--- src/rtl/cpu_pkg.sv ---
// Shared types and sizing for the instruction fetch stage.
package cpu_pkg;

    // Address width the fetch buffer entry type is built for; instruction width is twice this.
    localparam int FETCH_WIDTH = 8;
    localparam int FETCH_DEPTH = 2;
    localparam int CNT_W       = $clog2(FETCH_DEPTH + 1);

    typedef enum logic {
        IDLE = 1'b0,
        RUN  = 1'b1
    } fetch_state_t;

    typedef struct packed {
        logic [2*FETCH_WIDTH-1:0] instr;
        logic [FETCH_WIDTH-1:0]   pc;
    } fetch_entry_t;

endpackage

--- src/rtl/fetch_buffer.sv ---
// Two-entry FIFO holding fetched words and their PCs; entry 0 is always the head so the
// head output comes straight from a register.
module fetch_buffer
    import cpu_pkg::*;
(
    input  logic             clk,
    input  logic             rst,
    input  logic             push,
    input  fetch_entry_t     push_entry,
    input  logic             pop,
    input  logic             flush,
    output logic [CNT_W-1:0] count,
    output fetch_entry_t     head
);

    fetch_entry_t     entry0_q, entry0_d;
    fetch_entry_t     entry1_q, entry1_d;
    logic [CNT_W-1:0] count_q, count_d;
    logic             do_pop;

    // Next-state of the FIFO: flush wins, otherwise push/pop with shift toward the head.
    always_comb begin
        entry0_d = entry0_q;
        entry1_d = entry1_q;
        count_d  = count_q;
        do_pop   = pop && (count_q != '0);
        if (flush) begin
            // Head data is left in place so the output does not glitch; count alone marks it empty.
            count_d = '0;
        end else begin
            case ({push, do_pop})
                2'b10: begin
                    if (count_q == '0) begin
                        entry0_d = push_entry;
                    end else begin
                        entry1_d = push_entry;
                    end
                    count_d = count_q + CNT_W'(1);
                end
                2'b01: begin
                    entry0_d = entry1_q;
                    count_d  = count_q - CNT_W'(1);
                end
                2'b11: begin
                    if (count_q == CNT_W'(1)) begin
                        entry0_d = push_entry;
                    end else begin
                        entry0_d = entry1_q;
                        entry1_d = push_entry;
                    end
                end
                default: begin
                end
            endcase
        end
    end

    // FIFO storage and occupancy registers.
    always_ff @(posedge clk or posedge rst) begin
        if (rst) begin
            entry0_q <= '0;
            entry1_q <= '0;
            count_q  <= '0;
        end else begin
            entry0_q <= entry0_d;
            entry1_q <= entry1_d;
            count_q  <= count_d;
        end
    end

    assign count = count_q;
    assign head  = entry0_q;

    a_no_push_when_full : assert property (@(posedge clk) disable iff (rst)
        push |-> (count_q != CNT_W'(FETCH_DEPTH)));

endmodule

--- src/rtl/fetch_unit.sv ---
// Instruction fetch stage: run/idle control, PC sequencing, one-deep in-flight read tracking
// and the issue throttle that keeps the 2-entry buffer from ever overflowing.
// WIDTH must equal cpu_pkg::FETCH_WIDTH because the buffer entry type is sized from it.
module fetch_unit
    import cpu_pkg::*;
#(
    parameter int               WIDTH    = FETCH_WIDTH,
    parameter logic [WIDTH-1:0] RESET_PC = '0
) (
    input  logic               clk,
    input  logic               rst,
    input  logic               start,
    input  logic               stop,
    input  logic               redirect_valid,
    input  logic [WIDTH-1:0]   redirect_pc,
    output logic               mem_read,
    output logic [WIDTH-1:0]   mem_addr,
    input  logic [2*WIDTH-1:0] mem_data,
    output logic               instr_valid,
    input  logic               instr_ready,
    output logic [2*WIDTH-1:0] instr_out,
    output logic [WIDTH-1:0]   instr_pc,
    output logic               running
);

    fetch_state_t     state_q, state_d;
    logic [WIDTH-1:0] pc_q, pc_d;
    logic             inflight_q, inflight_d;
    logic [WIDTH-1:0] inflight_pc_q, inflight_pc_d;

    logic [CNT_W-1:0] buf_count;
    fetch_entry_t     buf_head;
    fetch_entry_t     push_entry;
    logic             push;
    logic             pop;
    logic             issue;
    logic [CNT_W:0]   occupancy;

    assign instr_valid = (buf_count != '0);

    // Issue throttle: a new read is only allowed if the word will have a free slot when it lands.
    always_comb begin
        pop       = instr_valid && instr_ready;
        occupancy = {1'b0, buf_count} + (CNT_W + 1)'(inflight_q) - (CNT_W + 1)'(pop);
        issue     = (state_q == RUN) && !redirect_valid && (occupancy < (CNT_W + 1)'(FETCH_DEPTH));
    end

    // Run/idle FSM: stop has priority over start.
    always_comb begin
        state_d = state_q;
        case (state_q)
            IDLE:    if (start && !stop) state_d = RUN;
            RUN:     if (stop)           state_d = IDLE;
            default:                     state_d = IDLE;
        endcase
    end

    // PC and in-flight tracking: redirect replaces the PC and suppresses issue in the same cycle.
    always_comb begin
        pc_d          = pc_q;
        inflight_d    = issue;
        inflight_pc_d = inflight_pc_q;
        if (redirect_valid) begin
            pc_d = redirect_pc;
        end else if (issue) begin
            pc_d          = pc_q + WIDTH'(1);
            inflight_pc_d = pc_q;
        end
    end

    // Control and address registers.
    always_ff @(posedge clk or posedge rst) begin
        if (rst) begin
            state_q       <= IDLE;
            pc_q          <= RESET_PC;
            inflight_q    <= 1'b0;
            inflight_pc_q <= '0;
        end else begin
            state_q       <= state_d;
            pc_q          <= pc_d;
            inflight_q    <= inflight_d;
            inflight_pc_q <= inflight_pc_d;
        end
    end

    // A word returning in a redirect cycle belongs to the old path and is dropped.
    assign push             = inflight_q && !redirect_valid;
    assign push_entry.instr = mem_data;
    assign push_entry.pc    = inflight_pc_q;

    fetch_buffer u_buf (
        .clk        (clk),
        .rst        (rst),
        .push       (push),
        .push_entry (push_entry),
        .pop        (pop),
        .flush      (redirect_valid),
        .count      (buf_count),
        .head       (buf_head)
    );

    assign mem_read  = issue;
    assign mem_addr  = pc_q;
    assign running   = (state_q == RUN);
    assign instr_out = buf_head.instr;
    assign instr_pc  = buf_head.pc;

    a_addr_known : assert property (@(posedge clk) disable iff (rst)
        mem_read |-> !$isunknown(mem_addr));

    a_stall_stable : assert property (@(posedge clk) disable iff (rst)
        (instr_valid && !instr_ready) |=> ($stable(instr_out) && $stable(instr_pc)));

endmodule
--- config.mk ---
export PLATFORM = ihp-sg13g2
export DESIGN_NAME = fetch_unit
export DESIGN_NICKNAME = d
export VERILOG_FILES = /design/src/rtl/cpu_pkg.sv /design/src/rtl/fetch_buffer.sv /design/src/rtl/fetch_unit.sv
export SDC_FILE = /design/constraint.sdc
export NUM_CORES = 1
export LEC_CHECK = 0
export ABC_AREA = 1
export CAP_MARGIN = 10
export CORE_ASPECT_RATIO = 1.4
export CORE_UTILIZATION = 60
export DETAILED_ROUTE_END_ITERATION = 8
export DONT_BUFFER_PORTS = 1
export PLACE_DENSITY = 0.78
export SETUP_SLACK_MARGIN = 0.02
export SLEW_MARGIN = 25
export SYNTH_ARGS = -nofsm -noshare
export SYNTH_HDL_FRONTEND = slang
export SYNTH_SLANG_ARGS = --single-unit
--- constraint.sdc ---
create_clock -name clk -period 2.5 [get_ports clk]
set_input_delay 0.125 -clock clk [delete_from_list [all_inputs] [get_ports clk]]
set_output_delay 0.125 -clock clk [all_outputs]
set_load 0.1 [all_outputs]
## After elaboration in Yosys (flattened, before gate mapping)

Cells that the tools add are included.

| operators by class | value |
|---|---|
| order comparisons | 1 |
| $add $sub $neg | 5 |
| muxes and demuxes | 13 |
| bitwise logic cells | 2 |
| equal/unequal tests | 7 |
| reduce and logical (&&, ||, !) cells | 17 |

Operator list:

| kind | number |
|---|---|
| 24-bit two-way mux | 4 |
| 24-bit case mux with 3 select lines | 1 |
| 24-bit case mux with 2 select lines | 1 |
| 8-bit two-way mux | 2 |
| 8-bit by 1-bit adder with 8-bit output (second input constant) | 1 |
| 1-bit logical AND | 6 |
| 2-bit nonzero test | 3 |
| 3-bit nonzero test | 2 |
| 2-bit by 1-bit == test with 1-bit output (second input constant) | 2 |
| 2-bit == test (second input constant) | 2 |
| 2-bit != test (second input constant) | 2 |
| 2-bit case mux with 2 select lines | 1 |
| 4-bit AND reduction | 1 |
| 2-bit by 1-bit adder with 3-bit output | 1 |
| 3-bit by 2-bit < comparator with 1-bit output (second input constant) | 1 |
| 3-bit AND reduction | 1 |
| 3-bit by 1-bit subtractor with 3-bit output | 1 |
| 2-bit by 1-bit adder with 2-bit output (second input constant) | 1 |
| 1-bit logical NOT | 2 |
| 2-bit logical NOT | 1 |
| 1-bit two-way mux | 2 |
| 2-bit two-way mux | 1 |
| 2-bit by 1-bit != test with 1-bit output (second input constant) | 1 |
| 1-bit NOT | 2 |
| 3 further kinds | 3 |

| storage, ports and cells | value |
|---|---|
| logic and storage cells | 54 |
| register bits | 68 |

## Logic depth before layout (Yosys ltp)

Gate-level depths: netlist of the first run.

| depth | value |
|---|---|
| word-level depth | 7 |
| gate-level depth with buffers | 10 |
| depth with buffers taken out | 9 |

## Modules after synthesis

Synthesis of the first run repeated with hierarchy kept, for this count alone.

| second synthesis, totals | value |
|---|---|
| cells, all modules | 376 |
| area total of the unflattened synthesis | 6319.4 sq um |

Modules (own cells, without submodules):

| module | instances | seq. area each (sq um) | area an instance (sq um) | cells each |
|---|---|---|---|---|
| fetch_buffer | 1 | 2449.4 | 4648.5 | 265 |
| fetch_unit | 1 | 881.8 | 1670.9 | 111 |

## Worst setup path after synthesis of the first run

Ideal clock, no wire load.

| path | value |
|---|---|
| kind | reg-to-reg |
| start | register state_q, in the netlist running |
| end | register pc_q[1], in the netlist mem_addr[1] |
| path slack | 1.195 ns |
| stages on the path, launching flop included | 7 |
| arrival time | 1.183 ns |
| buffers on the path | 0 |
| required time | 2.379 ns |
| clock period less this slack | 1.305 ns |
| cells stage by stage | dfrbpq_1 -> nand2_1 -> nor2_1 -> nand2_2 -> inv_2 -> nand3_1 -> nand3_1 |

| on the way | value |
|---|---|
| cells in the longest elaborated chain, start to end | 3 |

RTL lines:

| element | RTL line | text |
|---|---|---|
| start, declared | fetch_unit.sv:26 | `fetch_state_t state_q, state_d;` |
| start signal, assigned | fetch_unit.sv:79 | `state_q <= state_d;` |
| 1-bit logical AND (2 in series) | fetch_unit.sv:45 | `issue = (state_q == RUN) && !redirect_valid && (occupancy < (CNT_W + 1)'(FETCH_DEPTH));` |
| named net mem_read | fetch_unit.sv:16 | `output logic mem_read,` |
| 2-bit nonzero test (no source line) | - |  |
| end signal, assigned | fetch_unit.sv:80 | `pc_q <= pc_d;` |
| end, declared | fetch_unit.sv:27 | `logic [WIDTH-1:0] pc_q, pc_d;` |

The timed path passes the listed nets, and every way through them passes these cells.
A chain may end at the register's enable or synchronous reset.

## Worst setup path after layout of the first run

| path | value |
|---|---|
| start | register u_buf.count_q[1], in the netlist u_buf.count[1] |
| end | register u_buf.entry0_q (netlist bit u_buf.head[6]) |

| on the way | value |
|---|---|
| cells in the longest elaborated chain, start to end | 6 |
| elaborated cells between the ends (all ways) | 13 |
| classes of those cells | eq/ne: 5; mux: 2; reduce/logical: 6 |

RTL lines:

| element | RTL line | text |
|---|---|---|
| start, declared | fetch_buffer.sv:18 | `logic [CNT_W-1:0] count_q, count_d;` |
| start signal, assigned | fetch_buffer.sv:67 | `count_q <= count_d;` |
| 2-bit nonzero test * | fetch_unit.sv:39 | `assign instr_valid = (buf_count != '0);` |
| named net instr_valid | fetch_unit.sv:19 | `output logic instr_valid,` |
| 1-bit logical AND | fetch_unit.sv:43 | `pop = instr_valid && instr_ready;` |
| 1-bit logical AND * | fetch_buffer.sv:26 | `do_pop = pop && (count_q != '0);` |
| 2-bit == test / 2-bit by 1-bit == test with 1-bit output (equally long branches) | fetch_buffer.sv:31 | `case ({push, do_pop})` |
| 2-bit by 1-bit != test with 1-bit output (no source line) / 3-bit nonzero test (equally long branches) | - |  |
| 3-bit AND reduction (no source line) | - |  |
| end signal, assigned | fetch_buffer.sv:65 | `entry0_q <= entry0_d;` |
| end, declared | fetch_buffer.sv:16 | `fetch_entry_t entry0_q, entry0_d;` |

Mark *: on every way through the listed nets, which the timed path passes. The rest lies on a longest branch.

==> run metrics, run 1 <==
fin crit period 1.87 ns; fraction of layout instances using a drive strength above 1 0.0716; DRT Metal2 WL 5740 um; Die ar. 17,800 um2; Net Sw Frac 0.336; post-synthesis sequential area ratio 0.578; Initial DRC Count 195; period utilization 0.749; switching power 0.00135 W; initial antenna violation count 0; Pwr Density 595 nW/um2; Final Setup Violations 0; core footprint 9360 um2; Crit path largest cell delay 0.30 ns; Power Internal 0.00265 W; CTS tree built; # H-tree levels 4; Post-Place Worst Slack 0.665 ns; P_leak 219 nW; Slew Limit Fails 0; grt total ovfl 0; via count 2,378; Synth Register Bits 68; worst r2r dst u_buf.head[6]$_DFFE_PP0P_; Crit. End Element flip-flop; # diodes 0; Setup Skew 0.00566 ns; Yosys warning count 1; DRC 0; vias in the first global route 2,433; crit path DAT 2.07 ns; Critical path buffers and inverters 5; Yosys cell types 22; total power 0.00400 W; nets 411; worst slew pin tran 0.536 ns; routability cong. 0.493; reg2reg start u_buf.count[1]$_DFFE_PP0P_; drt pass-1 iters 4; Initial Utilization 0.616; hold path depth 5; combinational power share 0.102; I/O Buffers 0; fin worst setup slack 0.627 ns; TAP cells 0; worst setup path class flip-flop to flip-flop; drt total wl 10,100 um; fill count 393; Top Family by Delay on Critical Path buffers and inverters; Max-cap violations 0; DR WL Metal4 244 um; required time worst endpoint 2.70 ns; area delta synth->final 16.5%; first-pass GRT wire length 16,300 um; status finished with violations; Placed Instance Area 5700 um2; R2R depth 10; post-route cell area 6720 um2; die height 151 um; Clk pwr share 0.200; Num Clock Sinks 68; root buf cell buf_4; WL Metal3 4130 um; ANT nets after route 0; Final Hold Vio Count 0; Max Fclk 0.534 GHz; Core Rows 30; clock-pin slew on the worst setup and hold paths 0.03 ns; CTS Buffer Depth 2; pins over their fanout limit 1; synthesized area per cell 18.4 um2; startpoint types flip-flop; Seq pwr share 0.698; min-delay worst type input pin to flip-flop; syn nets 343; wire per inst 25.9 um; maximum vdd drop 6750 uV; CP Max Fanout 8; failing checks fanout limit; commonest non-fill, non-tap cell in the layout dfrbpq_1; placed wire-length estimate 7200 um; Skew-Pair Late Insertion Delay 0.33 ns; Slowest-stage cell, CP nand2_2; Cell Area, Synth 5770 um2; commonest cells after routing, fill and taps aside dfrbpq_1 (68), o21ai_1 (61), nand2_1 (35), nor2_1 (34), dlygate4sd3_1 (34); Max-slew headroom 0.786; Hold Startpoint instr_ready; I/O pin count 65; CP Cell Sequence inv_2 -> nand2_2 -> nand2_2 -> inv_1 -> o21ai_1 -> buf_1 -> buf_1 -> buf_1 -> o21ai_1 -> o21ai_1; setup total negative slack 0 ns; gr usage total 0.0831; worst hold endpoint u_buf.count[1]$_DFFE_PP0P_; RSZ-0062 raised after global routing no; largest net degree at the start of global routing 17; Via-to-Cell Ratio 6.08; Num CTS Buffers 17; Post-Syn Instances 313; r2r setup slk 0.63 ns; width of the die 118 um
## layer usage
| metal | track usage | part of all wire |
|---|---|---|
| Metal2 | 0.231 | 0.57 |
| Metal3 | 0.115 | 0.41 |
| Metal4 | 0.00385 | 0.024 |
| Metal5 | 0 | 0 |
## tightest hold or removal path, cell delays in order
cell	delay, ns
nand2_2	0.04
nor2_1	0.04
xnor2_1	0.06
nand2_1	0.04
o21ai_1	0.04
## cell type report
type / count / area (um2) / area share
clock buffer: 17 / 392 / 0.0583
clock inverter: 12 / 65.3 / 0.00972
inverter: 18 / 118 / 0.0176
multi-input combinational: 212 / 2040 / 0.303
sequential: 68 / 3330 / 0.496
timing repair buffer: 64 / 775 / 0.115
## power by group through the flow
stage	clock [W]	sequential, W	combinational, W
3_3_place_gp	0	0.00280	0.000342
2_1_floorplan	0	0.00275	0.000319
5_1_grt	0.000863	0.00283	0.000462
4_1_cts	0.000810	0.00280	0.000404
6_report	0.000801	0.00279	0.000407
3_5_place_dp	0	0.00281	0.000357
## flip-flops by register name (all words and copies together), names as in the netlist
| signal | flops |
|---|---|
| running | 1 |
| inflight_q | 1 |
| u_buf.head | 24 |
| inflight_pc_q | 8 |
| u_buf.count | 2 |
| u_buf.entry1_q | 24 |
| mem_addr | 8 |
## cell families (layout without fill, tap and decap cells)
family	after synthesis	count (layout)	share of synthesized area
AND/OR/NAND/NOR	119	119	0.168
flip-flops	68	68	0.578
AO/OA/AOI/OAI	67	67	0.106
buffers and inverters	33	111	0.0695
multiplexers	21	21	0.0661
XOR/XNOR	5	5	0.0126
## metrics by stage
| stage | utilization | cells | hold WS (ns) |
|---|---|---|---|
| after floorplan | - | 313 | 0.181 |
| after global placement | 0.609 | 328 | 0.183 |
| after detailed placement | 0.609 | 328 | 0.182 |
| after CTS | 0.717 | 391 | 0.0574 |
| after global routing | 0.717 | 391 | 0.0732 |
| final | 0.717 | 391 | 0.0522 |
## timing repair
| action | CTS | global route |
|---|---|---|
| hold buffers | 34 | 0 |
| gates resized for setup | 0 | 0 |
| endpoints found under the hold margin | 43 | 0 |
| setup buffers | 0 | 0 |
## cell usage after synthesis
| master | n | area, um2 |
|---|---|---|
| nor2b_1 | 1 | 9.07 |
| nand2_2 | 4 | 43.5 |
| buf_8 | 1 | 23.6 |
| xnor2_1 | 5 | 72.6 |
| inv_1 | 13 | 70.8 |
| dfrbpq_1 | 68 | 3330 |
| nand2_1 | 35 | 254 |
| mux2_1 | 21 | 381 |
| buf_1 | 2 | 14.5 |
| nand4_1 | 1 | 10.9 |
| buf_16 | 3 | 136 |
| inv_2 | 4 | 29.0 |
| buf_2 | 4 | 36.3 |
| a21oi_1 | 5 | 45.4 |
| o21ai_1 | 61 | 553 |
| nand2b_1 | 28 | 254 |
| nand3_1 | 15 | 136 |
| buf_4 | 5 | 72.6 |
| a21o_1 | 1 | 12.7 |
| nor3_2 | 1 | 16.3 |
| nor2_1 | 34 | 247 |
| inv_8 | 1 | 18.1 |
## worst max-delay path by stage
stage / from / endpoint / depth (start not counted)
global placement: u_buf.count[1]$_DFFE_PP0P_ / u_buf.head[14]$_DFFE_PP0P_ / 10
CTS: u_buf.count[1]$_DFFE_PP0P_ / u_buf.head[6]$_DFFE_PP0P_ / 10
floorplan: rst / inflight_pc_q[0]$_DFFE_PP0P_ / 1
detailed placement: u_buf.count[1]$_DFFE_PP0P_ / u_buf.head[6]$_DFFE_PP0P_ / 10
finish: u_buf.count[1]$_DFFE_PP0P_ / u_buf.head[6]$_DFFE_PP0P_ / 10
global route: u_buf.count[1]$_DFFE_PP0P_ / u_buf.head[6]$_DFFE_PP0P_ / 10
No activity file was read; power rests on OpenSTA's default activity.
==> run 2, diff against run 1 <==
Settings changed: CORE_UTILIZATION 60 to 55, PLACE_DENSITY 0.78 to 0.75.
Clock period 2.5 ns to 1.53 ns, I/O delays scaled along.
==> run 2 against run 1 <==
  * The run still ends with fanout limit unresolved
  * Non-clock buffer count rose by 39
  * Sequential share of layout area fell by 1.8 points
  * Critical path depth fell by 1
  * Highest routed layer unchanged
  * Total power rose by 66%
  * Utilization fell by 2.5 points
==> run metrics, run 2 (synthesis results as in run 1) <==
DP Cell Count 368 (was 328); Max-cap violations 0 (unchanged); fill count 458 (was 393); commonest cells after routing, fill and taps aside dfrbpq_1 (68), buf_1 (66), o21ai_1 (61), nand2_1 (35), nor2_1 (34) (was dfrbpq_1 (68), o21ai_1 (61), nand2_1 (35), nor2_1 (34), dlygate4sd3_1 (34)); fin crit period 1.36 ns; vias in the first global route 2,586 (was 2,433); root buf cell buf_4 (unchanged); CTS tree built (unchanged); via count 2,501 (was 2,378); Initial Utilization 0.573 (was 0.616); R2R depth 11 (was 10); wire per inst 24.0 um (was 25.9 um); maximum vdd drop 6750 uV (about the same); Min Hold Slack 0.00817 ns (was 0.0522 ns); initial antenna violation count 0 (unchanged); # H-tree levels 4 (unchanged); CP Launch Point redirect_valid (was u_buf.count[1]$_DFFE_PP0P_); pins over their fanout limit 1 (unchanged); Num CTS Buffers 17 (unchanged); largest net degree at the start of global routing 17 (unchanged); routability cong. 0.502 (was 0.493); startpoint types input pin (was flip-flop); required time worst endpoint 1.45 ns (was 2.70 ns); Crit. End Element output port (was flip-flop); Num Clock Sinks 68 (unchanged); clock-pin slew on the worst setup and hold paths 0.03 ns (about the same); TAP cells 0 (unchanged); die height 156 um (was 151 um); drt total wl 10,300 um (was 10,100 um); crit path DAT 1.28 ns (was 2.07 ns); Initial DRC Count 166 (was 195); fraction of layout instances using a drive strength above 1 0.0837 (was 0.0716); drt pass-1 iters 4 (unchanged); RSZ-0062 raised after global routing no (unchanged); Die ar. 19,000 um2 (was 17,800 um2); I/O pin count 65 (unchanged); Core Rows 31 (was 30); Max-slew headroom 0.815 (was 0.786); Final Hold Vio Count 0 (unchanged); grt total ovfl 0 (unchanged); Via-to-Cell Ratio 5.82 (was 6.08); placed wire-length estimate 7420 um (was 7200 um); worst slew pin tran 0.463 ns (was 0.536 ns); core footprint 10,100 um2 (was 9360 um2); Setup Skew 0.00522 ns (was 0.00566 ns); min-delay worst type input pin to asynchronous set/reset pin (was input pin to flip-flop); Max Fclk 0.737 GHz; Final Instance Count excl. Fillers 430 (was 391); # diodes 0 (unchanged); nets 450 (was 411); Slew Limit Fails 0 (unchanged); Final Setup Violations 0 (unchanged); gr usage total 0.0788 (was 0.0831); Pwr Density 953 nW/um2 (was 595 nW/um2); period utilization 0.887; reg2reg start u_buf.count[1]$_DFFE_PP0P_ (unchanged); setup total negative slack 0 ns (unchanged); CP Max Fanout 8 (unchanged); I/O Buffers 0 (unchanged); Skew-Pair Late Insertion Delay 0.33 ns (about the same); commonest non-fill, non-tap cell in the layout dfrbpq_1 (unchanged); area delta synth->final 20.9% (was 16.5%); first-pass GRT wire length 16,500 um (was 16,300 um); P_leak 246 nW (was 219 nW); status finished with violations (unchanged); failing checks fanout limit (unchanged); width of the die 122 um (was 118 um); CTS Buffer Depth 2 (unchanged); DRC 0 (unchanged); ANT nets after route 0 (unchanged); worst setup path class input pin to output port (was flip-flop to flip-flop)
-- run 2: cell count changes in the layout (fill, tap and decap cells not counted) --
cell           before  now
buf_1              29   66
buf_2               1    8
dlygate4sd3_1      34   28
buf_8              16   17
-- run 2: final timing paths --
check / to / slack [ns]
max: mem_read / 0.17
min: u_buf.count[0]$_DFFE_PP0P_ / 0.008
max reg2reg: u_buf.head[11]$_DFFE_PP0P_ / 0.28
min reg2reg: u_buf.head[22]$_DFFE_PP0P_ / 0.29
max in group asynchronous: mem_addr[2]$_DFFE_PP0P_ / 1.01
min in group clk: u_buf.count[0]$_DFFE_PP0P_ / 0.04
-- run 2: routing by layer --
metal,wire length [um],track usage,vias up,part of all wire
Metal5,0,0,-,0
Metal4,623,0.00824,0,0.060
Metal3,4010,0.109,79,0.39
Metal2,5680,0.208,1108,0.55
Metal1,-,-,1314,-
-- run 2: report_power, final --
| part | switching, W | total (W) | internal [W] |
|---|---|---|---|
| Clock | 0.000489 | 0.00130 | 0.000810 |
| Sequential | 0.000207 | 0.00341 | 0.00320 |
| Combinational | 0.00152 | 0.00194 | 0.000418 |
| Total | 0.00222 | 0.00665 | 0.00443 |
-- run 2: critical path, cell delays in order --
cell,delay (ns)
dlygate4sd3_1,0.42
buf_2,0.18
inv_8,0.05
nand2_1,0.05
nor2_1,0.08
nand2_2,0.12
inv_2,0.05
buf_2,0.13
buf_8,0.14
-- run 2: area by class of cell --
type | count | area, um2 | share of cell area
inverters | 18 | 118 | 0.0169
flip-flops and latches | 68 | 3330 | 0.478
clock inverters | 12 | 65.3 | 0.00937
repair buffers | 103 | 1030 | 0.148
multi-input cells | 212 | 2040 | 0.292
clock buffers | 17 | 392 | 0.0562
-- run 2: what timing repair did --
item / in CTS / in global routing
setup buffers: 0 / 4
hold buffers: 28 / 0
endpoints found under the hold margin: 45 / 0
endpoints found under the setup margin: 0 / 19
resized for setup: 0 / 3
-- run 2: stage by stage --
| step | worst slack (ns) | total power [W] | cell area (um2) | util |
|---|---|---|---|---|
| final | 0.173 | 0.00665 | 6970 | 0.693 |
| after global routing | 0.0655 | 0.00692 | 6970 | 0.693 |
| after CTS | 0.0869 | 0.00668 | 6920 | 0.688 |
| after detailed placement | 0.278 | 0.00531 | 6010 | 0.597 |
| after global placement | 0.358 | 0.00527 | 6010 | 0.597 |
| after floorplan | 0.0580 | 0.00501 | 5770 | - |
==> run 3, diff against run 2 <==
==> constraint.sdc (replaced) <==
create_clock -name clk -period 1.53 [get_ports clk]
set_input_delay 0.153 -clock clk [delete_from_list [all_inputs] [get_ports clk]]
set_output_delay 0.153 -clock clk [all_outputs]
set_load 0.1 [all_outputs]
==> run 3 against run 2 <==
  * The run still ends with fanout limit unresolved
  * Die area unchanged
  * Via count fell by 1.3%
  * Global-route usage decreased by 0.13 points
  * First-iteration DRC count shrank 9.6%
  * Combinational power is essentially flat
  * Maximum frequency is 2.0% higher
  * Critical path type is now flip-flop to output port
  * Critical endpoint unchanged
==> run metrics, run 3 (synthesis results as in run 1) <==
setup total negative slack 0 ns (unchanged); Slew Limit Fails 0 (unchanged); # diodes 0 (unchanged); width of the die 122 um (unchanged); maximum vdd drop 10,700 uV (was 6750 uV); Initial DRC Count 150 (was 166); r2r setup slk 0.23 ns (was 0.28 ns); WL Metal3 4130 um (was 4010 um); Num Clock Sinks 68 (unchanged); Final Setup Violations 0 (unchanged); Die ar. 19,000 um2 (unchanged); CTS Buffer Depth 2 (unchanged); area delta synth->final 21.9% (was 20.9%); Num CTS Buffers 17 (unchanged); gr usage total 0.0774 (was 0.0788); via count 2,469 (was 2,501); Max Fclk 0.751 GHz (was 0.737 GHz); Hold Startpoint redirect_valid; required time worst endpoint 1.38 ns (was 1.45 ns); worst slew pin tran 0.469 ns (was 0.463 ns); CP dominant cell by count inv_2 (was buf_2); CP Max Fanout 8 (unchanged); Metal3 Resource Use GR 0.110 (was 0.109); RSZ-0062 raised after global routing no (unchanged); worst hold endpoint mem_addr[7]$_DFFE_PP0P_; root buf cell buf_4 (unchanged); P_leak 245 nW (was 246 nW); Crit. End Element output port (unchanged); Initial Utilization 0.573 (unchanged); CTS tree built (unchanged); die height 156 um (unchanged); crit path DAT 1.18 ns (was 1.28 ns); pins over their fanout limit 1 (unchanged); min-delay worst type input pin to flip-flop (was input pin to asynchronous set/reset pin); busiest grt layer Metal2 (unchanged); fraction of layout instances using a drive strength above 1 0.0742 (was 0.0837); Setup Skew 0.00538 ns (was 0.00522 ns); TAP cells 0 (unchanged); largest net degree at the start of global routing 17 (unchanged); Core Rows 31 (unchanged); Metal2 Use GR 0.209 (was 0.208); period utilization 0.870 (was 0.887); ANT nets after route 0 (unchanged); Metal4 GRT Util 0 (was 0.00824); Via-to-Cell Ratio 5.73 (was 5.82); worst r2r dst u_buf.head[5]$_DFFE_PP0P_ (was u_buf.head[11]$_DFFE_PP0P_); I/O pin count 65 (unchanged); grt total ovfl 0 (unchanged); failing checks fanout limit (unchanged); # H-tree levels 4 (unchanged); fin crit period 1.33 ns (was 1.36 ns); status finished with violations (unchanged); reg2reg start u_buf.count[1]$_DFFE_PP0P_ (unchanged); Max-slew headroom 0.813 (was 0.815); Top Family by Delay on Critical Path buffers and inverters (unchanged); commonest non-fill, non-tap cell in the layout dfrbpq_1 (unchanged); initial antenna violation count 0 (unchanged); Pwr Density 945 nW/um2 (was 953 nW/um2); wire per inst 23.6 um (was 24.0 um); vias in the first global route 2,513 (was 2,586); Final Hold Vio Count 0 (unchanged); Critical path buffers and inverters 4 (was 6); Max-cap violations 0 (unchanged); post-route cell area 7030 um2 (was 6970 um2); core footprint 10,100 um2 (unchanged); Crit path largest cell delay 0.20 ns (was 0.42 ns); first-pass GRT wire length 16,100 um (was 16,500 um); I/O Buffers 0 (unchanged); Placed Instance Area 6010 um2 (about the same); drt total wl 10,200 um (was 10,300 um); drt pass-1 iters 4 (unchanged); Slowest-stage cell, CP dfrbpq_1 (was dlygate4sd3_1); hold path depth 3; DR WL Metal4 215 um (was 623 um); Skew-Pair Late Insertion Delay 0.33 ns (about the same); placed wire-length estimate 7290 um (was 7420 um); nets 451 (was 450); commonest cells after routing, fill and taps aside dfrbpq_1 (68), buf_1 (66), o21ai_1 (61), nand2_1 (35) (was dfrbpq_1 (68), buf_1 (66), o21ai_1 (61), nand2_1 (35), nor2_1 (34)); R2R depth 10 (was 11); routability cong. 0.488 (was 0.502); CP Cell Sequence inv_2 -> a21oi_1 -> nor2_1 -> nand2_2 -> inv_2 -> buf_2 -> buf_8 (was dlygate4sd3_1 -> buf_2 -> inv_8 -> nand2_1 -> nor2_1 -> nand2_2 -> inv_2 -> buf_2 -> buf_8); worst setup path class flip-flop to output port (was input pin to output port); clock-pin slew on the worst setup and hold paths 0.03 ns (about the same); DRT Metal2 WL 5810 um (was 5680 um); startpoint types flip-flop (was input pin); DRC 0 (unchanged)
## run 3: worst max-delay path by stage
| stage | start | end | cells after the start |
|---|---|---|---|
| 3_3_place_gp | u_buf.count[0]$_DFFE_PP0P_ | u_buf.head[8]$_DFFE_PP0P_ | 7 |
| 5_1_grt | u_buf.count[0]$_DFFE_PP0P_ | mem_read | 7 |
| 2_1_floorplan | running$_DFF_PP0_ | mem_addr[1]$_DFFE_PP0P_ | 6 |
| 3_5_place_dp | u_buf.count[1]$_DFFE_PP0P_ | u_buf.head[5]$_DFFE_PP0P_ | 10 |
| 6_report | u_buf.count[0]$_DFFE_PP0P_ | mem_read | 7 |
| 4_1_cts | u_buf.count[0]$_DFFE_PP0P_ | mem_read | 7 |
## run 3: worst register-to-register path, stage by stage (launching register included)
cell	delay, ns
dfrbpq_1	0.23
inv_2	0.07
nand2_2	0.05
nand2_2	0.06
inv_1	0.05
nand2_1	0.05
o21ai_1	0.16
buf_2	0.21
buf_2	0.13
o21ai_1	0.06
o21ai_1	0.09
## run 3: what timing repair did
item                                    CTS  global route
endpoints found under the hold margin    44             0
resized for setup                         0             1
setup buffers                             0             0
endpoints found under the setup margin    0             1
hold buffers                             34             0
## run 3: stage by stage
| step | utilization | total power [W] | setup slack (ns) | cells | hold WS (ns) |
|---|---|---|---|---|---|
| 2_1_floorplan | - | 0.00500 | 0.225 | 313 | 0.209 |
| 3_3_place_gp | 0.597 | 0.00527 | 0.336 | 368 | 0.211 |
| 3_5_place_dp | 0.597 | 0.00531 | 0.242 | 368 | 0.212 |
| 4_1_cts | 0.698 | 0.00668 | 0.105 | 431 | 0.00901 |
| 5_1_grt | 0.698 | 0.00691 | 0.0371 | 431 | 0.00790 |
| 6_report | 0.698 | 0.00665 | 0.199 | 431 | 0.0245 |
## run 3: final cells by class
| cell class | instances | area, um2 |
|---|---|---|
| clock buffer | 17 | 392 |
| clock inverter | 12 | 65.3 |
| fill | 442 | 3040 |
| inverter | 18 | 120 |
| multi-input combinational | 212 | 2040 |
| sequential | 68 | 3330 |
| timing repair buffer | 104 | 1090 |
## run 3: power breakdown
| group | total, W | internal, W | switching (W) |
|---|---|---|---|
| logic | 0.00194 | 0.000420 | 0.00152 |
| registers | 0.00341 | 0.00320 | 0.000211 |
| clock network | 0.00130 | 0.000809 | 0.000486 |
## run 3: layer usage
| metal | vias to the layer above | share of wire |
|---|---|---|
| Metal2 | 1097 | 0.57 |
| Metal3 | 55 | 0.41 |
| Metal4 | 0 | 0.021 |
| Metal5 | - | 0 |
| Metal1 | 1317 | - |
